### src/rtl/fb_pkg.sv
// Shared frame-buffer geometry and writer state encoding.
package fb_pkg;

  localparam int H_ACTIVE = 640;
  localparam int V_ACTIVE = 480;
  localparam int FB_DEPTH = H_ACTIVE * V_ACTIVE;
  localparam int ADDR_W   = 19;
  localparam int PIX_W    = 24;

  typedef enum logic [1:0] {
    WAIT_SOF = 2'd0,
    RECV     = 2'd1,
    WRITE    = 2'd2
  } fb_state_e;

endpackage

### src/rtl/fb_pixel_writer_if.sv
// Byte stream in, frame-memory write port out.
interface fb_pixel_writer_if #(
  parameter int ADDR_W = fb_pkg::ADDR_W,
  parameter int PIX_W  = fb_pkg::PIX_W
);

  logic [7:0]        s_data;
  logic              s_valid;
  logic              s_sof;
  logic              s_ready;
  logic [ADDR_W-1:0] wr_addr;
  logic [PIX_W-1:0]  wr_data;
  logic              wr_en;
  logic              wr_ack;

  // Host byte source and frame memory side
  modport master (
    output s_data, s_valid, s_sof, wr_ack,
    input  s_ready, wr_addr, wr_data, wr_en
  );

  // Pixel writer side
  modport slave (
    input  s_data, s_valid, s_sof, wr_ack,
    output s_ready, wr_addr, wr_data, wr_en
  );

endinterface

### src/rtl/fb_xy_counter.sv
// Raster x/y position counter for the frame writer.
module fb_xy_counter #(
  parameter int H_ACTIVE = fb_pkg::H_ACTIVE,
  parameter int V_ACTIVE = fb_pkg::V_ACTIVE,
  localparam int X_W = $clog2(H_ACTIVE),
  localparam int Y_W = $clog2(V_ACTIVE)
) (
  input  logic           clk,
  input  logic           rst,
  input  logic           clear,
  input  logic           advance,
  output logic [X_W-1:0] x,
  output logic [Y_W-1:0] y,
  output logic           last_pixel
);

  logic [X_W-1:0] x_q, x_d;
  logic [Y_W-1:0] y_q, y_d;
  logic           x_last;
  logic           y_last;

  // End-of-line / end-of-frame decode
  always_comb begin
    x_last     = (x_q == X_W'(H_ACTIVE - 1));
    y_last     = (y_q == Y_W'(V_ACTIVE - 1));
    last_pixel = x_last && y_last;
    x          = x_q;
    y          = y_q;
  end

  // Next position: clear wins over advance; x wraps into the next line
  always_comb begin
    x_d = x_q;
    y_d = y_q;
    if (clear) begin
      x_d = '0;
      y_d = '0;
    end else if (advance) begin
      if (x_last) begin
        x_d = '0;
        y_d = y_last ? '0 : y_q + 1'b1;
      end else begin
        x_d = x_q + 1'b1;
      end
    end
  end

  // Position registers
  always_ff @(posedge clk or posedge rst) begin
    if (rst) begin
      x_q <= '0;
      y_q <= '0;
    end else begin
      x_q <= x_d;
      y_q <= y_d;
    end
  end

endmodule

### src/rtl/fb_pixel_writer.sv
// Assembles R,G,B bytes into pixels and writes them linearly into frame memory.
module fb_pixel_writer
  import fb_pkg::*;
#(
  parameter int H_ACTIVE = fb_pkg::H_ACTIVE,
  parameter int V_ACTIVE = fb_pkg::V_ACTIVE,
  parameter int ADDR_W   = fb_pkg::ADDR_W,
  parameter int PIX_W    = fb_pkg::PIX_W
) (
  input  logic               clk,
  input  logic               rst,
  fb_pixel_writer_if.slave   bus,
  output logic               frame_done,
  output logic               sync_err,
  output logic               busy
);

  localparam int X_W = $clog2(H_ACTIVE);
  localparam int Y_W = $clog2(V_ACTIVE);

  fb_state_e        state_q, state_d;
  logic [1:0]       idx_q, idx_d;
  logic [7:0]       r_q, r_d;
  logic [7:0]       g_q, g_d;
  logic [PIX_W-1:0] wr_data_q, wr_data_d;
  logic             frame_done_q, frame_done_d;
  logic             sync_err_q, sync_err_d;
  logic             busy_q, busy_d;

  logic             cnt_clear;
  logic             cnt_advance;
  logic [X_W-1:0]   x;
  logic [Y_W-1:0]   y;
  logic             last_pixel;
  logic             ready;
  logic             accept;

  fb_xy_counter #(
    .H_ACTIVE (H_ACTIVE),
    .V_ACTIVE (V_ACTIVE)
  ) u_xy (
    .clk        (clk),
    .rst        (rst),
    .clear      (cnt_clear),
    .advance    (cnt_advance),
    .x          (x),
    .y          (y),
    .last_pixel (last_pixel)
  );

  // Outputs: ready decodes registered state only; address from registered x/y
  always_comb begin
    ready       = (state_q != WRITE);
    accept      = bus.s_valid && ready;
    bus.s_ready = ready && !rst;
    bus.wr_en   = (state_q == WRITE);
    bus.wr_data = wr_data_q;
    bus.wr_addr = ADDR_W'(y) * ADDR_W'(H_ACTIVE) + ADDR_W'(x);
    frame_done  = frame_done_q;
    sync_err    = sync_err_q;
    busy        = busy_q;
  end

  // Byte assembly and write-handshake state machine
  always_comb begin
    state_d      = state_q;
    idx_d        = idx_q;
    r_d          = r_q;
    g_d          = g_q;
    wr_data_d    = wr_data_q;
    frame_done_d = 1'b0;
    sync_err_d   = 1'b0;
    busy_d       = busy_q;
    cnt_clear    = 1'b0;
    cnt_advance  = 1'b0;
    unique case (state_q)
      WAIT_SOF: begin
        if (accept && bus.s_sof) begin
          r_d       = bus.s_data;
          idx_d     = 2'd1;
          cnt_clear = 1'b1;
          busy_d    = 1'b1;
          state_d   = RECV;
        end
      end
      RECV: begin
        if (accept) begin
          if (bus.s_sof) begin
            // Resync: partial pixel dropped, this byte restarts pixel (0,0)
            sync_err_d = 1'b1;
            r_d        = bus.s_data;
            idx_d      = 2'd1;
            cnt_clear  = 1'b1;
          end else begin
            unique case (idx_q)
              2'd0: begin
                r_d   = bus.s_data;
                idx_d = 2'd1;
              end
              2'd1: begin
                g_d   = bus.s_data;
                idx_d = 2'd2;
              end
              default: begin
                wr_data_d = PIX_W'({r_q, g_q, bus.s_data});
                idx_d     = 2'd0;
                state_d   = WRITE;
              end
            endcase
          end
        end
      end
      WRITE: begin
        if (bus.wr_ack) begin
          if (last_pixel) begin
            frame_done_d = 1'b1;
            busy_d       = 1'b0;
            cnt_clear    = 1'b1;
            state_d      = WAIT_SOF;
          end else begin
            cnt_advance = 1'b1;
            state_d     = RECV;
          end
        end
      end
      default: state_d = WAIT_SOF;
    endcase
  end

  // State and datapath registers
  always_ff @(posedge clk or posedge rst) begin
    if (rst) begin
      state_q      <= WAIT_SOF;
      idx_q        <= '0;
      r_q          <= '0;
      g_q          <= '0;
      wr_data_q    <= '0;
      frame_done_q <= 1'b0;
      sync_err_q   <= 1'b0;
      busy_q       <= 1'b0;
    end else begin
      state_q      <= state_d;
      idx_q        <= idx_d;
      r_q          <= r_d;
      g_q          <= g_d;
      wr_data_q    <= wr_data_d;
      frame_done_q <= frame_done_d;
      sync_err_q   <= sync_err_d;
      busy_q       <= busy_d;
    end
  end

endmodule
### src/flat_wrapper.sv
// flat-port wrapper written by rule: the top's interface ports become plain ports
module fb_pixel_writer_flat import fb_pkg::*;
#(
  parameter int H_ACTIVE = fb_pkg::H_ACTIVE,
  parameter int V_ACTIVE = fb_pkg::V_ACTIVE,
  parameter int ADDR_W   = fb_pkg::ADDR_W,
  parameter int PIX_W    = fb_pkg::PIX_W
)
  (clk, rst, frame_done, sync_err, busy, bus_s_data, bus_s_valid, bus_s_sof, bus_wr_ack, bus_s_ready, bus_wr_addr, bus_wr_data, bus_wr_en);
  fb_pixel_writer_if #(.ADDR_W(ADDR_W), .PIX_W(PIX_W)) bus_i ();
  input  logic clk;
  input  logic rst;
  output logic frame_done;
  output logic sync_err;
  output logic busy;
  input wire logic [$bits(bus_i.s_data)-1:0] bus_s_data;
  input wire logic [$bits(bus_i.s_valid)-1:0] bus_s_valid;
  input wire logic [$bits(bus_i.s_sof)-1:0] bus_s_sof;
  input wire logic [$bits(bus_i.wr_ack)-1:0] bus_wr_ack;
  output wire logic [$bits(bus_i.s_ready)-1:0] bus_s_ready;
  output wire logic [$bits(bus_i.wr_addr)-1:0] bus_wr_addr;
  output wire logic [$bits(bus_i.wr_data)-1:0] bus_wr_data;
  output wire logic [$bits(bus_i.wr_en)-1:0] bus_wr_en;
  assign bus_i.s_data = bus_s_data;
  assign bus_i.s_valid = bus_s_valid;
  assign bus_i.s_sof = bus_s_sof;
  assign bus_i.wr_ack = bus_wr_ack;
  assign bus_s_ready = bus_i.s_ready;
  assign bus_wr_addr = bus_i.wr_addr;
  assign bus_wr_data = bus_i.wr_data;
  assign bus_wr_en = bus_i.wr_en;
  fb_pixel_writer #(.H_ACTIVE(H_ACTIVE), .V_ACTIVE(V_ACTIVE), .ADDR_W(ADDR_W), .PIX_W(PIX_W)) u_core (.clk(clk), .rst(rst), .bus(bus_i), .frame_done(frame_done), .sync_err(sync_err), .busy(busy));
endmodule
### config.mk
export PLATFORM = asap7
export DESIGN_NAME = fb_pixel_writer_flat
export DESIGN_NICKNAME = d
export VERILOG_FILES = /design/src/rtl/fb_pkg.sv /design/src/rtl/fb_pixel_writer_if.sv /design/src/rtl/fb_xy_counter.sv /design/src/rtl/fb_pixel_writer.sv /design/src/flat_wrapper.sv
export SDC_FILE = /design/constraint.sdc
export NUM_CORES = 1
export LEC_CHECK = 0
export ABC_AREA = 1
export BUFFER_PORTS_ARGS = -buffer_cell BUFx4_ASAP7_75t_R
export CORE_MARGIN = 1.5
export CORE_UTILIZATION = 53
export CORNER = TC
export DETAILED_ROUTE_END_ITERATION = 16
export PLACE_DENSITY = 0.75
export RECOVER_POWER = 25
export SETUP_SLACK_MARGIN = 40.0
export SYNTH_ARGS = -nofsm -noshare
export SYNTH_HDL_FRONTEND = slang
export SYNTH_HIERARCHICAL = 1
export SYNTH_MINIMUM_KEEP_SIZE = 0
export SYNTH_SLANG_ARGS = --single-unit
### constraint.sdc
# times in ps, capacitances in fF
create_clock -name clk -period 490 [get_ports clk]
set_clock_uncertainty 15 [all_clocks]
set_input_delay 73.5 -clock clk [delete_from_list [all_inputs] [get_ports clk]]
set_output_delay 73.5 -clock clk [all_outputs]
set_load 2 [all_outputs]
### asap7_excerpts/config.mk
# Some lines of asap7/config.mk
# The design's config.mk overrides what is set with ?=.
export DONT_USE_CELLS          = *x1p*_ASAP7* *xp*_ASAP7*
export DONT_USE_CELLS          += SDF* ICG*
export IO_PLACER_H             ?= M4
export IO_PLACER_V             ?= M5
export MIN_ROUTING_LAYER       ?= M2
export MIN_CLK_ROUTING_LAYER   ?= M4
export MAX_ROUTING_LAYER       ?= M7
### asap7_excerpts/tech.lef
# Some lines of asap7/lef/asap7_tech_1x_201209.lef
LAYER M2
  TYPE ROUTING ;
  DIRECTION HORIZONTAL ;
  WIDTH 0.018 ;
  PITCH 0.045 0.036 ;
END M2
LAYER M3
  TYPE ROUTING ;
  DIRECTION VERTICAL ;
  PITCH 0.036 ;
  WIDTH 0.018 ;
END M3
LAYER M4
  TYPE ROUTING ;
  DIRECTION HORIZONTAL ;
  PITCH 0.048 ;
  WIDTH 0.024 ;
END M4
LAYER M5
  TYPE ROUTING ;
  DIRECTION VERTICAL ;
  PITCH 0.048 ;
  WIDTH 0.024 ;
END M5
LAYER M6
  TYPE ROUTING ;
  DIRECTION HORIZONTAL ;
  PITCH 0.064 ;
  WIDTH 0.032 ;
END M6
LAYER M7
  TYPE ROUTING ;
  DIRECTION VERTICAL ;
  PITCH 0.064 ;
  WIDTH 0.032 ;
  TYPE ROUTING ;
  DIRECTION VERTICAL ;
END M7
# Some lines of asap7/lef/asap7sc7p5t_28_R_1x_220121a.lef
SITE asap7sc7p5t
  CLASS CORE ;
  SIZE 0.054 BY 0.270 ;
END asap7sc7p5t
### asap7_excerpts/setRC.tcl
# Some lines of asap7/setRC.tcl
# Resistance in kohm and capacitance in fF, per um of wire. Final timing uses extracted values instead.
set_layer_rc -layer M2 -resistance 4.62311E-02 -capacitance 1.84542E-01
set_layer_rc -layer M3 -resistance 3.63251E-02 -capacitance 1.53955E-01
set_layer_rc -layer M4 -resistance 2.03083E-02 -capacitance 1.89434E-01
set_layer_rc -layer M5 -resistance 1.93005E-02 -capacitance 1.71593E-01
set_layer_rc -layer M6 -resistance 1.18619E-02 -capacitance 1.76146E-01
set_layer_rc -layer M7 -resistance 1.25311E-02 -capacitance 1.47030E-01
set_wire_rc -signal -resistance 3.23151E-02 -capacitance 1.73323E-01
set_wire_rc -clock -resistance 5.13971E-02 -capacitance 1.44549E-01
### asap7_excerpts/cells.lib
/* Excerpt of the cell library that the flow read, with its values unchanged. It holds, for a
   selection of cell families, the type with the most total area after synthesis (run 1). Some cells
   of the worst setup path after layout (run 1) are included. Delay tables are given for some arcs
   of that path, cut to the rows and columns near its slews and loads. Units and nominal conditions,
   the same in each file, are given once. Everything else is left out. */
/* asap7/lib/NLDM/asap7sc7p5t_AO_RVT_TT_nldm_211120.lib.gz */
library (asap7sc7p5t_AO_RVT_TT_nldm_211120) {
  delay_model : table_lookup;
  capacitive_load_unit (1,ff);
  leakage_power_unit : "1pW";
  time_unit : "1ps";
  voltage_unit : "1V";
  nom_temperature : 25;
  nom_voltage : 0.7;
  operating_conditions (PVT_0P7V_25C) {
    process : 1;
    temperature : 25;
    voltage : 0.7;
  }
  lu_table_template (delay_template_7x7_x1) {
    variable_1 : input_net_transition;
    variable_2 : total_output_net_capacitance;
  }
  cell (AO21x1_ASAP7_75t_R) {
    area : 0.08748;
    leakage_power () {
      value : 121.333;
    }
    pin (Y) {
      direction : output;
      function : "(A1 * A2) + (B)";
    }
    pin (A1) {
      direction : input;
      capacitance : 0.556025;
    }
    pin (A2) {
      direction : input;
      capacitance : 0.57002;
    }
    pin (B) {
      direction : input;
      capacitance : 0.570737;
    }
  }
  cell (AOI21x1_ASAP7_75t_R) {
    area : 0.11664;
    pin (Y) {
      direction : output;
      function : "(!A1 * !B) + (!A2 * !B)";
      timing () {
        related_pin : "A2";
        timing_sense : negative_unate;
        timing_type : combinational;
        cell_fall (delay_template_7x7_x1) {
          index_1 ("10, 20");
          index_2 ("0.72, 1.44");
          values ( \
            "9.02455, 11.1392", \
            "10.9649, 13.3614" \
          );
        }
      }
    }
    pin (A1) {
      direction : input;
      capacitance : 1.11252;
    }
    pin (A2) {
      direction : input;
      capacitance : 0.963289;
    }
    pin (B) {
      direction : input;
      capacitance : 1.13437;
    }
  }
}
/* asap7/lib/NLDM/asap7sc7p5t_INVBUF_RVT_TT_nldm_220122.lib.gz */
library (asap7sc7p5t_INVBUF_RVT_TT_nldm_211120) {
  cell (INVx1_ASAP7_75t_R) {
    area : 0.04374;
    leakage_power () {
      value : 51.1588;
    }
    pin (Y) {
      direction : output;
      function : "!A";
    }
    pin (A) {
      direction : input;
      capacitance : 0.619928;
    }
  }
}
/* asap7/lib/NLDM/asap7sc7p5t_OA_RVT_TT_nldm_211120.lib.gz */
library (asap7sc7p5t_OA_RVT_TT_nldm_211120) {
  lu_table_template (delay_template_7x7_x1) {
    variable_1 : input_net_transition;
    variable_2 : total_output_net_capacitance;
  }
  cell (OAI21x1_ASAP7_75t_R) {
    area : 0.11664;
    pin (Y) {
      direction : output;
      function : "(!A1 * !A2) + (!B)";
      timing () {
        related_pin : "A2";
        timing_sense : negative_unate;
        timing_type : combinational;
        cell_rise (delay_template_7x7_x1) {
          index_1 ("10, 20, 40, 80");
          index_2 ("0.72, 1.44");
          values ( \
            "11.6909, 14.5349", \
            "14.1583, 17.2087", \
            "17.7709, 21.4119", \
            "22.9054, 27.3503" \
          );
        }
      }
    }
    pin (A1) {
      direction : input;
      capacitance : 1.1124;
    }
    pin (A2) {
      direction : input;
      capacitance : 0.952497;
    }
    pin (B) {
      direction : input;
      capacitance : 1.25069;
    }
  }
}
/* asap7/lib/NLDM/asap7sc7p5t_SEQ_RVT_TT_nldm_220123.lib */
library (asap7sc7p5t_SEQ_RVT_TT_nldm_220123) {
  lu_table_template (delay_template_7x7) {
    variable_1 : input_net_transition;
    variable_2 : total_output_net_capacitance;
  }
  cell (DFFASRHQNx1_ASAP7_75t_R) {
    area : 0.37908;
    leakage_power () {
      value : 288.555;
    }
    pin (QN) {
      direction : output;
      function : "IQN";
      timing () {
        related_pin : "CLK";
        timing_sense : non_unate;
        timing_type : rising_edge;
        cell_rise (delay_template_7x7) {
          index_1 ("20, 40, 80");
          index_2 ("1.44, 2.88, 5.76");
          values ( \
            "61.5683, 70.0939, 84.197", \
            "67.1315, 75.668, 89.7751", \
            "75.034, 83.5705, 97.6775" \
          );
        }
      }
    }
    pin (CLK) {
      direction : input;
      capacitance : 0.462899;
    }
    pin (D) {
      direction : input;
      capacitance : 0.561679;
    }
    pin (RESETN) {
      direction : input;
      capacitance : 0.73979;
    }
    pin (SETN) {
      direction : input;
      capacitance : 1.07945;
    }
    ff (IQN,IQNN) {
      clear : "!SETN";
      clocked_on : "CLK";
      next_state : "!D";
      preset : "!RESETN";
    }
  }
}
/* asap7/lib/NLDM/asap7sc7p5t_SIMPLE_RVT_TT_nldm_211120.lib.gz */
library (asap7sc7p5t_SIMPLE_RVT_TT_nldm_211120) {
  lu_table_template (delay_template_7x7_x1) {
    variable_1 : input_net_transition;
    variable_2 : total_output_net_capacitance;
  }
  cell (NOR2x1_ASAP7_75t_R) {
    area : 0.08748;
    leakage_power () {
      value : 82.0628;
    }
    pin (Y) {
      direction : output;
      function : "(!A * !B)";
      timing () {
        related_pin : "B";
        timing_sense : negative_unate;
        timing_type : combinational;
        cell_rise (delay_template_7x7_x1) {
          index_1 ("10, 20");
          index_2 ("1.44, 2.88");
          values ( \
            "12.7294, 18.3724", \
            "15.8252, 21.623" \
          );
        }
      }
    }
    pin (A) {
      direction : input;
      capacitance : 1.00136;
    }
    pin (B) {
      direction : input;
      capacitance : 1.01718;
    }
  }
  cell (XOR2x2_ASAP7_75t_R) {
    area : 0.16038;
    leakage_power () {
      value : 239.295;
    }
    pin (Y) {
      direction : output;
      function : "(A * !B) + (!A * B)";
    }
    pin (A) {
      direction : input;
      capacitance : 0.920837;
    }
    pin (B) {
      direction : input;
      capacitance : 0.972031;
    }
  }
}
======== After elaboration in Yosys (flattened, before gate mapping) ========
Cells that the tools add are included.
W data, S select, Z words.
storage, ports and cells
  register bits after elaboration ......... 66
  input bits .............................. 13
  output and inout bits ................... 48
cells by class
  $add $sub $neg .......................... 3
  multiply operators ...................... 1
  equal/unequal tests ..................... 13
  muxes and demuxes ....................... 38
  bitwise logic cells ..................... 2
  reductions and logical operators ........ 19
operator list
  cell                     number
  $mux W9                  4
  $mux W8                  4
  $mux W10                 3
  $add A19 B10 Y19         1
  $pmux W8 S2              1
  $reduce_and A4 Y1        4
  $mux W1                  14
  $mux W2                  7
  $mul A9 B3 Y12 const B   1
  $add A10 B1 Y10 const B  1
  $eq A10 B10 Y1 const B   1
  $add A9 B1 Y9 const B    1
  $eq A9 B9 Y1 const B     1
  $ne A2 B2 Y1 const B     4
  $pmux W2 S2              2
  $reduce_bool A2 Y1       4
  $ne A2 B1 Y1 const B     3
  $pmux W2 S3              1
  $reduce_and A5 Y1        1
  $eq A2 B1 Y1 const B     2
  $logic_and A1 B1 Y1      4
  $logic_not A2 Y1         2
  $ne A3 B2 Y1 const B     1
  $pmux W1 S3              1
  7 further kinds          8

======== Depth between registers and ports, before layout ========
Gate-level depths: netlist (run 1).
  depth in word-level cells ............... 7
  gate-level depth with buffers ........... 15

======== Cells and area by module ========
The synthesis (run 1) kept the hierarchy.
by module, submodules not included
  module           instances  cells each  area an instance (µm²)  seq. area each (µm²)
  fb_pixel_writer  1          315         42.457                  17.817
  fb_xy_counter    1          144         19.041                  7.203

======== Worst setup path before layout (run 1) ========
Ideal clock, no wire load.
  path kind ............................... reg2out
  start ................................... register u_core.u_xy.y_q[6] (netlist: u_core/u_xy/y[6])
  end ..................................... output bus_wr_addr[17]
  arrival time ............................ 466.3 ps
  slack ................................... -64.8 ps
  stages on the path, launching flop included .. 15
  path buffers ............................ 0
  path through ............................ DFFASRHQNx1 -> INVx1 -> INVx1 -> FAx1 -> INVx1 -> NOR2x1 -> INVx1 -> AOI21x1 -> OAI21x1 -> AOI21x1 -> NOR2x1 -> INVx1 -> AND3x2 -> FAx1 -> INVx1
on the way
  word-level cells in the longest chain between the ends .. 2
RTL lines
  what                    RTL line               RTL
  start, declared         fb_xy_counter.sv:18    logic [Y_W-1:0] y_q, y_d;
  start signal, assigned  fb_xy_counter.sv:55    y_q <= y_d;
  $mul A9 B3 Y12          fb_pixel_writer.sv:58  bus.wr_addr = ADDR_W'(y) * ADDR_W'(H_ACTIVE) + ADDR_W'(x);
  $add A19 B10 Y19        fb_pixel_writer.sv:58
  end, declared           flat_wrapper.sv:21     output wire logic [$bits(bus_i.wr_addr)-1:0] bus_wr_addr;
No other way between the ends.

======== Worst setup path after layout (run 1) ========
  start ................................... register u_core.u_xy.y_q[3] (netlist: u_core/u_xy/y[3])
  end ..................................... output bus_wr_addr[17]
The elaborated chain is that of the path after synthesis.

======== Use of the excerpt's cells after synthesis (run 1) ========
instances and area
  library cell                   number  total area (µm²)
  DFFASRHQNx1                    66      25.019
  NOR2x1                         62      5.424
  INVx1                          87      3.805
  AO21x1                         41      3.587
  XOR2x2                         21      3.368
  OAI21x1                        22      2.566
  AOI21x1                        15      1.750
  types not in the excerpt (30)  145     15.980
  all cells                      459     61.498

======== Cell delays on the worst setup path of the routed design (run 1) ========
Loads are pin plus wire capacitance. Wire resistance can move a delay away from a plain table lookup.
launch
  path kind ............................... reg2out
  launch clock arrival .................... 62.0 ps
arcs
  library cell  pins       edges         wire delay to the input (ps)  input slew (ps)  load (fF)  cell delay (ps)
  DFFASRHQNx1   CLK -> QN  rise -> rise  0.0                           23.0             1.90       65.1
  INVx2         A -> Y     rise -> fall  0.1                           30.9             4.92       19.5
  NAND2x2       A -> Y     fall -> rise  0.3                           24.3             2.22       18.6
  FAx1          CI -> SN   rise -> fall  0.1                           19.4             1.37       53.2
  INVx1         A -> Y     fall -> rise  0.0                           45.4             1.73       23.3
  NOR2x1        A -> Y     rise -> fall  0.1                           27.1             2.15       20.9
  INVx1         A -> Y     fall -> rise  0.2                           27.5             1.35       16.7
  AOI21x1       B -> Y     rise -> fall  0.1                           19.1             2.08       14.8
  OAI21x1       A2 -> Y    fall -> rise  0.1                           20.3             1.00       15.4
  AOI21x1       A2 -> Y    rise -> fall  0.1                           18.7             1.12       12.0
  NOR2x1        B -> Y     fall -> rise  0.1                           19.6             1.91       17.6
  INVx2         A -> Y     rise -> fall  0.1                           23.0             1.72       10.7
  AND3x4        B -> Y     fall -> fall  0.1                           11.6             1.55       26.2
  FAx1          CI -> SN   fall -> fall  0.1                           9.7              0.76       38.7
  INVx1         A -> Y     fall -> rise  0.0                           27.8             1.03       15.0
  BUFx4f        A -> Y     rise -> rise  0.0                           16.6             2.17       19.5
end of the path
  arrival time ............................ 450.9 ps
  data required time ...................... 401.5 ps
  slack ................................... -49.4 ps

==> results of run 1 <==
-- critical path, cell delays in order, from the launching register on --
cell                     delay (ps)
DFFASRHQNx1_ASAP7_75t_R          65
INVx2_ASAP7_75t_R                19
NAND2x2_ASAP7_75t_R              19
FAx1_ASAP7_75t_R                 53
INVx1_ASAP7_75t_R                23
NOR2x1_ASAP7_75t_R               21
INVx1_ASAP7_75t_R                17
AOI21x1_ASAP7_75t_R              15
OAI21x1_ASAP7_75t_R              15
AOI21x1_ASAP7_75t_R              12
NOR2x1_ASAP7_75t_R               18
INVx2_ASAP7_75t_R                11
AND3x4_ASAP7_75t_R               26
FAx1_ASAP7_75t_R                 39
INVx1_ASAP7_75t_R                15
BUFx4f_ASAP7_75t_R               19
-- flip-flops by register name (all words and copies together), names as in the netlist --
name	flops
u_core/frame_done	1
u_core/u_xy/y	9
u_core/idx_q	2
u_core/sync_err	1
u_core/state_q	2
u_core/u_xy/x	10
u_core/bus.wr_data	24
u_core/busy	1
u_core/g_q	8
u_core/r_q	8
-- stage by stage --
step | util [%] | TNS (ps) | setup slack [ps] | instance area (um2)
after floorplan | - | -61.2 | -40.7 | 64.4
after global placement | 65.3 | 0 | 8.76 | 73.9
after detailed placement | 65.3 | -2.26 | -2.26 | 73.9
after CTS | 68.5 | -144 | -56.6 | 77.5
after global routing | 69.4 | -234 | -72.0 | 78.6
final | 69.4 | -119 | -49.4 | 78.6
-- logic make-up after synthesis --
| kind of cell | synth area share [%] |
|---|---|
| xor+xnor | 7.42 |
| compound gates | 15.6 |
| simple gates | 25.8 |
| flops | 40.7 |
| other cells | 0.142 |
| buf+inv | 8.56 |
| fa+ha+maj | 1.87 |
-- worst paths after layout --
check                                  from                endpoint
max in group asynchronous               rst           u_core/g_q[5]
setup / recovery           u_core/u_xy/y[3]         bus_wr_addr[17]
hold / removal                bus_s_data[1]           u_core/g_q[1]
hold reg to reg               u_core/r_q[6]  u_core/bus.wr_data[22]
setup reg to reg           u_core/u_xy/y[3]        u_core/u_xy/x[2]
min in group asynchronous               rst        u_core/u_xy/x[2]
-- synth_stat cells, types with 4 or more instances --
library cell / n / area [um2]
FAx1_ASAP7_75t_R: 5 / 1.02
XOR2x2_ASAP7_75t_R: 21 / 3.37
AO21x1_ASAP7_75t_R: 41 / 3.59
AND3x1_ASAP7_75t_R: 18 / 1.57
NAND3x1_ASAP7_75t_R: 10 / 1.60
XOR2x1_ASAP7_75t_R: 4 / 0.700
DFFASRHQNx1_ASAP7_75t_R: 66 / 25.0
NAND2x2_ASAP7_75t_R: 5 / 0.729
BUFx2_ASAP7_75t_R: 7 / 0.510
INVx2_ASAP7_75t_R: 5 / 0.292
NOR3x1_ASAP7_75t_R: 5 / 0.802
AOI21x1_ASAP7_75t_R: 15 / 1.75
OAI21x1_ASAP7_75t_R: 22 / 2.57
NOR2x1_ASAP7_75t_R: 62 / 5.42
AND2x2_ASAP7_75t_R: 13 / 1.14
NOR2x2_ASAP7_75t_R: 4 / 0.583
NAND2x1_ASAP7_75t_R: 35 / 3.06
INVx1_ASAP7_75t_R: 87 / 3.81
OA21x2_ASAP7_75t_R: 12 / 1.22
-- where the power goes --
part           internal [mW]  switching, mW
clock network         0.0486         0.0646
registers              0.226         0.0370
logic                  0.183          0.165
-- layout make-up --
cell class	count	area, um2
fill	614	34.6
multi-input combinational	286	31.7
sequential	66	25.0
timing repair buffer	105	10.4
inverter	94	4.42
tie	66	2.89
tap	78	2.27
clock buffer	10	1.12
clock inverter	6	0.787
-- metal layers --
metal	wire length [um]	up-vias	share of wire, %
M1	-	1666	-
M2	410	2274	38
M3	527	207	49
M4	94	51	8.8
M5	35	0	3.3
M6	0	0	0
M7	0	-	0
-- what timing repair did --
action	4_1_cts	5_1_grt
setup buffers	12	9
pin swaps	16	11
hold buffers	0	0
setup endpoints to repair	9	18
resized for setup	16	10
==> implementation parameters, run 1 <==
Parameter                              Value

Critical path
  Register-to-register setup slack    51 ps
  Depth of the worst register-to-register path    14
  Required time of the worst setup path    402 ps
  Worst-path fanout max    4
  Type of the setup path with the least slack    reg -> out
  Critical path capture point type    primary output
  Data arrival time of the critical path    451 ps
  Category of the worst setup path launch point    flip-flop

GRT
  Overflow left after global routing    0
  Largest net degree at the start of global routing    50
  Aggregate global-route resource usage    7.16%
  GRT M3 Usage    14.1%
  Global-route track usage on M4    2.65%
  Vias in the first global route    about 4000
  Busiest layer in global routing    M2
  GR Util M2    between 10% and 20%
  Global-route wire length before repair    around 1800 um

Logic synthesis
  Netlist Area Pre-Place    61.5 um2
  Count of yosys warnings during synthesis    34
  Post-synthesis cell type count    37
  Share of synthesized registers carrying an async set or reset    100%
  #FFs+latches synth    66
  Cells after Synth    459
  Main flop type after synthesis    DFFASRHQNx1_ASAP7_75t_R
  Fraction of the yosys area taken by sequential cells    between 40% and 50%
  Mean post-synth cell area    0.134 um2

Drt
  Post-detailed-route count of antenna-violating nets    0
  Vias post-DR    between 4000 and 5000
  Wirelength per Cell    1.50 um
  Final Routed Wirelength    1070 um
  Violation count after the first detailed-routing iteration    80
  Vias per cell    5.90
  Number of design rule violations left after detail routing    0
  Number of optimization iterations in the first detailed-route pass    2

Floorplanning
  Die X-Extent    roughly 14 um
  Initial standard-cell utilization of the core    54.3%
  Number of rows created at floorplan    39
  Top-level port count    61
  Total die area    around 190 um2
  Die height    13.8 um
  Std-Cell Core Area    113 um2

CTS
  CTS H-tree depth    3
  Latest clock arrival within the worst-skew pair    about 63 ps
  Total CTS buffers    9
  Clk Tree Root Cell    BUFx4_ASAP7_75t_R
  Clk pin slew, worst setup/hold paths    25 ps
  CTS tree    done
  Sink Count    66
  Bufs on Longest Clock Path    2

Job
  Max Cap Violations    0

Cells and area
  Commonest non-fill, non-tap cell in the layout    INVx1_ASAP7_75t_R
  Layout overhead on the synthesized area    27.8%
  Share of final-layout standard cells stronger than drive strength 1    about a third
  # diodes    0
  Net count of the finished layout    between 600 and 700
  Number of cells in the finished layout apart from fillers    711
  Commonest cells after routing, fill and taps aside    77 x INVx1_ASAP7_75t_R, 66 x DFFASRHQNx1_ASAP7_75t_R, 66 x TIEHIx1_ASAP7_75t_R, 62 x BUFx4_ASAP7_75t_R, 61 x NOR2x1_ASAP7_75t_R

STA
  Final hold viol count    0
  Max-slew headroom at the worst pin    -23.8%
  Portion of the clock cycle consumed by the worst path in the final layout    110%
  Minimum setup slack in the final design    -49.4 ps
  Final period demand of the worst path    539 ps
  Slew at the pin closest to its max-slew limit    396 ps
  Maximum achievable frequency    1850 MHz
  RSZ-0062 raised after global routing    true
  Max Transition Viols Final    48
  Final setup violation count    5
  Hold slack    around 22 ps

Power
  Total power density per cell area    9210 nW/um2
  Total power    724 uW
  Cell leakage power    62.5 nW
  Worst IR Drop VDD    slightly below 6 mV

Place
  Last weighted congestion value of the routability-driven placer    0.537
  Number of instances in the placed design    674
  IO buf count    60
  HPWL reported at the end of detailed placement    848 um

Hold path
  Cells on Worst Hold Path    2
  Kind of path behind the tightest hold check    in -> reg

Status
  Run status    complete, but fails checks
  Failing checks    max-slew violations, negative setup slack
(Power assumes the default switching activity.)
==> run 2: changes to the inputs <==
--- a/config.mk
+++ b/config.mk
@@ -19,3 +19,4 @@
 export SYNTH_HIERARCHICAL = 1
 export SYNTH_MINIMUM_KEEP_SIZE = 0
 export SYNTH_SLANG_ARGS = --single-unit
+export TNS_END_PERCENT = 20
==> run 2 against run 1 <==
The run still ends with max-slew violations, negative setup slack unresolved. Sequential cell count stayed put. Sequential power hardly changed. Cell count is 1.3% lower. First-iteration DRC count is 28% higher. Utilization is 1.0 points lower. Sequential share of layout area is 0.48 points higher. Clock-buffer cell count is 3 higher. Global-route usage is 0.061 points lower. Setup slack better by 6.1 ps.
==> implementation parameters, run 2 (synthesized netlist as in run 1, its figures left out) <==
Parameter                              Value

Hold path
  Cells on Worst Hold Path    2
  Kind of path behind the tightest hold check    in -> reg
  Startpoint of the most critical hold path    bus_s_data[1]
  Hold-critical path endpoint    u_core/g_q[1]

Floorplanning
  Die X-Extent    13.8 um
  Die height    13.8 um
  Initial standard-cell utilization of the core    54.3%
  Total die area    between 150 and 200 um2
  Std-Cell Core Area    113 um2
  Number of rows created at floorplan    39
  Top-level port count    roughly 60

CTS
  CTS tree    done
  Latest clock arrival within the worst-skew pair    roughly 61 ps
  Bufs on Longest Clock Path    2
  CTS H-tree depth    3
  Clk Tree Root Cell    BUFx4_ASAP7_75t_R
  Clk pin slew, worst setup/hold paths    22 ps
  Sink Count    66
  Count of hold-fix buffers inserted at cts    0
  Total CTS buffers    9

Drt
  Vias post-DR    ~4200
  Final Routed Wirelength    1040 um
  Number of design rule violations left after detail routing    0
  Vias per cell    slightly below 6
  Violation count after the first detailed-routing iteration    just over 100
  Number of optimization iterations in the first detailed-route pass    3
  Wirelength per Cell    1.49 um
  Post-detailed-route count of antenna-violating nets    0

GRT
  Aggregate global-route resource usage    slightly above 7%
  Vias in the first global route    4024
  Largest net degree at the start of global routing    50
  Overflow left after global routing    0
  Global-route wire length before repair    between 1500 and 2000 um

Critical path
  Worst-path fanout max    3
  CP peak stage delay    64 ps
  Critical path capture point type    primary output
  Data arrival time of the critical path    roughly 440 ps
  Depth of the worst register-to-register path    12
  Cell with the biggest individual delay on the critical path    DFFASRHQNx1_ASAP7_75t_R
  Critical register-to-register path endpoint    u_core/u_xy/y[7]
  Register-to-register setup slack    65 ps
  Type of the setup path with the least slack    reg -> out
  Critical register-to-register path startpoint    u_core/u_xy/y[0]
  Category of the worst setup path launch point    flip-flop
  Critical Path Most Common Cell    INVx1_ASAP7_75t_R
  Critical path cell sequence    INVx2 > NAND2x2 > FAx1 > INVx1 > NOR2x1 > INVx1 > AOI21x1 > OAI21x1 > AOI21x1 > NOR2x1 > INVx2 > AND3x4 > FAx1 > INVx1 > BUFx4f
  Required time of the worst setup path    402 ps

Place
  HPWL reported at the end of detailed placement    834 um
  DP Worst Slack    -1.39 ps
  IO buf count    60
  Last weighted congestion value of the routability-driven placer    0.532

STA
  RSZ-0062 raised after global routing    true
  Final period demand of the worst path    about 530 ps
  Maximum achievable frequency    1870 MHz
  Max-slew headroom at the worst pin    -23.6%
  Minimum setup slack in the final design    -43.3 ps
  Hold slack    24.1 ps
  Final sum of negative setup slack    -133 ps
  Final hold viol count    0
  Slew at the pin closest to its max-slew limit    395 ps
  Max Transition Viols Final    48
  Final setup violation count    5
  Portion of the clock cycle consumed by the worst path in the final layout    109%

Cells and area
  Number of flip-flops in the largest register    24
  Count of filler cells inserted in the layout    ~590
  Share of final-layout standard cells stronger than drive strength 1    between 30% and 40%
  # diodes    0
  Area occupied by registers    25.0 um2
  Commonest non-fill, non-tap cell in the layout    INVx1_ASAP7_75t_R
  Commonest cells after routing, fill and taps aside    79 x INVx1_ASAP7_75t_R, 66 x DFFASRHQNx1_ASAP7_75t_R, 66 x TIEHIx1_ASAP7_75t_R, 65 x BUFx4_ASAP7_75t_R, 60 x NOR2x1_ASAP7_75t_R
  Net count of the finished layout    637
  Layout overhead on the synthesized area    25.9%
  Multi-input gate area in the final layout    31.7 um2

Status
  Failing checks    max-slew violations, negative setup slack
  Run status    complete, but fails checks

Power
  Total power density per cell area    9310 nW/um2
  Cell leakage power    60.2 nW
  Worst IR Drop VDD    5.97 mV

Job
  Max Cap Violations    0
==> run 2: power breakdown <==
part	switching (mW)	leakage [nW]	internal [mW]
logic	0.166	47.2	0.181
registers	0.0364	11.0	0.226
clock network	0.0564	2.06	0.0552
==> run 2: how the worst max path moves through the flow <==
stage | startpoint | end | slack (ps) | cells after the start
floorplan | u_core/u_xy/y[6] | bus_wr_addr[17] | -41 | 14
global placement | u_core/u_xy/y[2] | bus_wr_addr[17] | 9 | 15
detailed placement | u_core/u_xy/y[2] | bus_wr_addr[17] | -1 | 15
CTS | u_core/u_xy/y[3] | bus_wr_addr[17] | -51 | 15
global route | u_core/u_xy/y[3] | bus_wr_addr[17] | -69 | 15
finish | u_core/u_xy/y[3] | bus_wr_addr[17] | -43 | 15
==> run 2: through the flow <==
stage          util [%]  cell area [um2]  total power [mW]  std cells
6_report           68.4             77.4             0.721        702
2_1_floorplan         -             64.4             0.496        523
5_1_grt            68.4             77.4             0.751        702
4_1_cts            67.8             76.8             0.723        699
3_5_place_dp       65.4             74.0             0.607        675
3_3_place_gp       65.4             74.0             0.603        675
==> run 2: repair_timing <==
item,4_1_cts,5_1_grt
gates resized for setup,8,10
setup buffers,8,3
endpoints found under the setup margin,8,18
pin swaps,12,16
cloned,0,0
==> run 2: layout make-up <==
type,count,share of cell area (%)
clock inverters,3,0.339
multi-input cells,286,40.9
inverters,94,5.67
clock buffers,13,1.86
tie cells,66,3.73
well taps,78,2.94
flip-flops and latches,66,32.3
repair buffers,96,12.2
==> run 2: routing by layer <==
metal / wire [um] / share of wire (%) / vias up / GRT usage, %
M2: 395 / 38 / 2279 / 15.9
M1: - / - / 1645 / -
M5: 36 / 3.4 / 0 / 2.30
M4: 85 / 8.1 / 47 / 2.48
M7: 0 / 0 / - / 0
M3: 526 / 50 / 198 / 14.1
M6: 0 / 0 / 0 / 0
==> run 2: critical path: cells and delay by family (launching register included) <==
family | cells | cell delay, ps
AO/OA/AOI/OAI | 3 | 42
adder cells (fa/ha/maj) | 2 | 91
buffers and inverters | 6 | 104
flip-flops | 1 | 64
AND/OR/NAND/NOR | 4 | 82
==> run 3: changes to the inputs <==
--- a/config.mk
+++ b/config.mk
@@ -8,10 +8,10 @@
 export ABC_AREA = 1
 export BUFFER_PORTS_ARGS = -buffer_cell BUFx4_ASAP7_75t_R
 export CORE_MARGIN = 1.5
-export CORE_UTILIZATION = 53
+export CORE_UTILIZATION = 24
 export CORNER = TC
 export DETAILED_ROUTE_END_ITERATION = 16
-export PLACE_DENSITY = 0.75
+export PLACE_DENSITY = 0.4
 export RECOVER_POWER = 25
 export SETUP_SLACK_MARGIN = 40.0
 export SYNTH_ARGS = -nofsm -noshare
==> run 3 against run 2 <==
Non-clock buffer count unchanged. Critical endpoint unchanged. Via count decreased by 1.6%. Maximum frequency decreased by 2.3%. Largest cell class unchanged. Clock power increased by 13%. Cell count increased by 5.4%. Critical path type unchanged. The flow still finishes with violations (max-slew violations, negative setup slack). Sequential share of layout area decreased by 0.50 points. Highest routed layer unchanged. Worst hold slack got worse by 2.4 ps. Sequential cell count unchanged. Critical path depth unchanged.
==> implementation parameters, run 3 (synthesized netlist as in run 1, its figures left out) <==
Parameter                              Value

Status
  Run status    complete, but fails checks
  Failing checks    max-slew violations, negative setup slack

Power
  Total power    ~740 uW
  Worst IR Drop VDD    2.25 mV
  Cell leakage power    60.8 nW
  Total power density per cell area    9350 nW/um2

STA
  Max Transition Viols Final    48
  Slew at the pin closest to its max-slew limit    412 ps
  Final setup violation count    5
  Maximum achievable frequency    1830 MHz
  Final sum of negative setup slack    -153 ps
  Portion of the clock cycle consumed by the worst path in the final layout    111%
  Final hold viol count    0
  RSZ-0062 raised after global routing    true
  Minimum setup slack in the final design    -55.8 ps
  Hold slack    21.7 ps
  Final period demand of the worst path    546 ps
  Max-slew headroom at the worst pin    -28.8%

Critical path
  CP peak stage delay    65 ps
  Critical path cell sequence    INVx2 > NAND2x2 > FAx1 > INVx1 > NOR2x1 > INVx1 > AOI21x1 > OAI21x1 > AOI21x1 > NOR2x1 > INVx2 > AND3x4 > FAx1 > INVx1 > BUFx4f
  Worst path depth    15
  Worst setup path startpoint    u_core/u_xy/y[3]
  Critical Path Most Common Cell    INVx1_ASAP7_75t_R
  Depth of the worst register-to-register path    12
  Cell family contributing the most delay on the critical path    buffers and inverters
  Critical register-to-register path startpoint    u_core/u_xy/y[0]
  Type of the setup path with the least slack    reg -> out
  Required time of the worst setup path    402 ps
  Worst-path fanout max    4
  Critical path capture point type    primary output
  Register-to-register setup slack    approximately 60 ps
  Data arrival time of the critical path    roughly 460 ps
  Number of buffers and inverters on the critical path    6
  Critical Path End    bus_wr_addr[17]
  Critical register-to-register path endpoint    u_core/u_xy/x[2]
  Category of the worst setup path launch point    flip-flop
  Cell with the biggest individual delay on the critical path    DFFASRHQNx1_ASAP7_75t_R

CTS
  Clk pin slew, worst setup/hold paths    about 24 ps
  Clk Tree Root Cell    BUFx4_ASAP7_75t_R
  Latest clock arrival within the worst-skew pair    64 ps
  Sink Count    66
  Bufs on Longest Clock Path    2
  CTS tree    done
  Total CTS buffers    9
  CTS H-tree depth    3

Floorplanning
  Std-Cell Core Area    250 um2
  Top-level port count    about 60
  Die X-Extent    19.0 um
  Die height    19.0 um
  Total die area    about 360 um2
  Initial standard-cell utilization of the core    around 25%
  Number of rows created at floorplan    58

Cells and area
  Net count of the finished layout    637
  Number of cells in the finished layout apart from fillers    740
  # diodes    0
  Total non-filler cell area in the finished layout    78.6 um2
  Number of flip-flops in the largest register    24
  Share of final-layout standard cells stronger than drive strength 1    30.9%
  Layout overhead on the synthesized area    27.9%
  Final Core Density    31.4%
  Commonest cells after routing, fill and taps aside    78 x INVx1_ASAP7_75t_R, 66 x DFFASRHQNx1_ASAP7_75t_R, 66 x TIEHIx1_ASAP7_75t_R, 63 x BUFx4_ASAP7_75t_R, 61 x NOR2x1_ASAP7_75t_R
  Commonest non-fill, non-tap cell in the layout    INVx1_ASAP7_75t_R
  Count of filler cells inserted in the layout    1211

Hold path
  Kind of path behind the tightest hold check    in -> reg
  Cells on Worst Hold Path    2

GRT
  Largest net degree at the start of global routing    50
  Global-route wire length before repair    2060 um
  Aggregate global-route resource usage    4.35%
  Overflow left after global routing    0
  Vias in the first global route    4043

Drt
  Number of optimization iterations in the first detailed-route pass    2
  Wire length on M2    550 um
  M4 layer wire length in the routed design    46 um
  Post-detailed-route count of antenna-violating nets    0
  Wirelength per Cell    1.68 um
  Number of design rule violations left after detail routing    0
  Final Routed Wirelength    between 1000 and 1500 um
  Vias post-DR    4103
  Vias per cell    ~5.5
  Violation count after the first detailed-routing iteration    57
  M3 routed WL    599 um

Place
  HPWL reported at the end of detailed placement    965 um
  IO buf count    60
  Number of instances in the placed design    716
  DP Worst Slack    0.338 ps
  Last weighted congestion value of the routability-driven placer    0.510
  Post-Place Cell Area    around 75 um2

Job
  Max Cap Violations    0
[run 3: repair_timing]
action | CTS | global route
hold buffers | 0 | 0
setup buffers | 5 | 3
endpoints found under the setup margin | 9 | 9
gates cloned | 0 | 0
pin swaps | 16 | 7
resized for setup | 14 | 5
[run 3: worst min path at each step]
stage                     start                to  slack (ps)
4_1_cts           bus_s_data[1]     u_core/g_q[1]          19
3_5_place_dp   u_core/u_xy/x[4]  u_core/u_xy/x[4]          53
6_report          bus_s_data[1]     u_core/r_q[1]          22
5_1_grt           bus_s_data[1]     u_core/r_q[1]          16
2_1_floorplan  u_core/u_xy/x[4]  u_core/u_xy/x[4]          49
3_3_place_gp   u_core/u_xy/x[4]  u_core/u_xy/x[4]          52
[run 3: layer usage]
layer | track usage, % | part of all wire, % | vias up
M1 | - | - | 1650
M4 | 1.13 | 3.7 | 51
M5 | 1.57 | 3.8 | 0
M6 | 0 | 0 | 0
M7 | 0 | 0 | -
M3 | 8.55 | 48 | 106
M2 | 10.0 | 44 | 2296
[run 3: power by group]
group,total [mW],internal (mW),switching (mW)
Combinational,0.348,0.181,0.167
Clock,0.126,0.0626,0.0635
Sequential,0.262,0.226,0.0362
[run 3: worst reg2reg max path: cells and delay by family (launching register included)]
kind | cells | stage delay [ps]
AND/OR/NAND/NOR | 9 | 244
AO/OA/AOI/OAI | 1 | 31
buffers and inverters | 2 | 59
flip-flops | 1 | 63
[run 3: final cells by class]
cell class                      count  area (um2)  area share (%)
Multi-Input combinational cell    286        31.5            40.1
Sequential cell                    66        25.0            31.8
Timing Repair Buffer               96        9.56            12.2
Inverter                           94        4.39            5.58
Tap cell                          116        3.38            4.30
Tie cell                           66        2.89            3.67
Clock buffer                       12        1.53            1.95
Clock inverter                      4       0.365           0.464
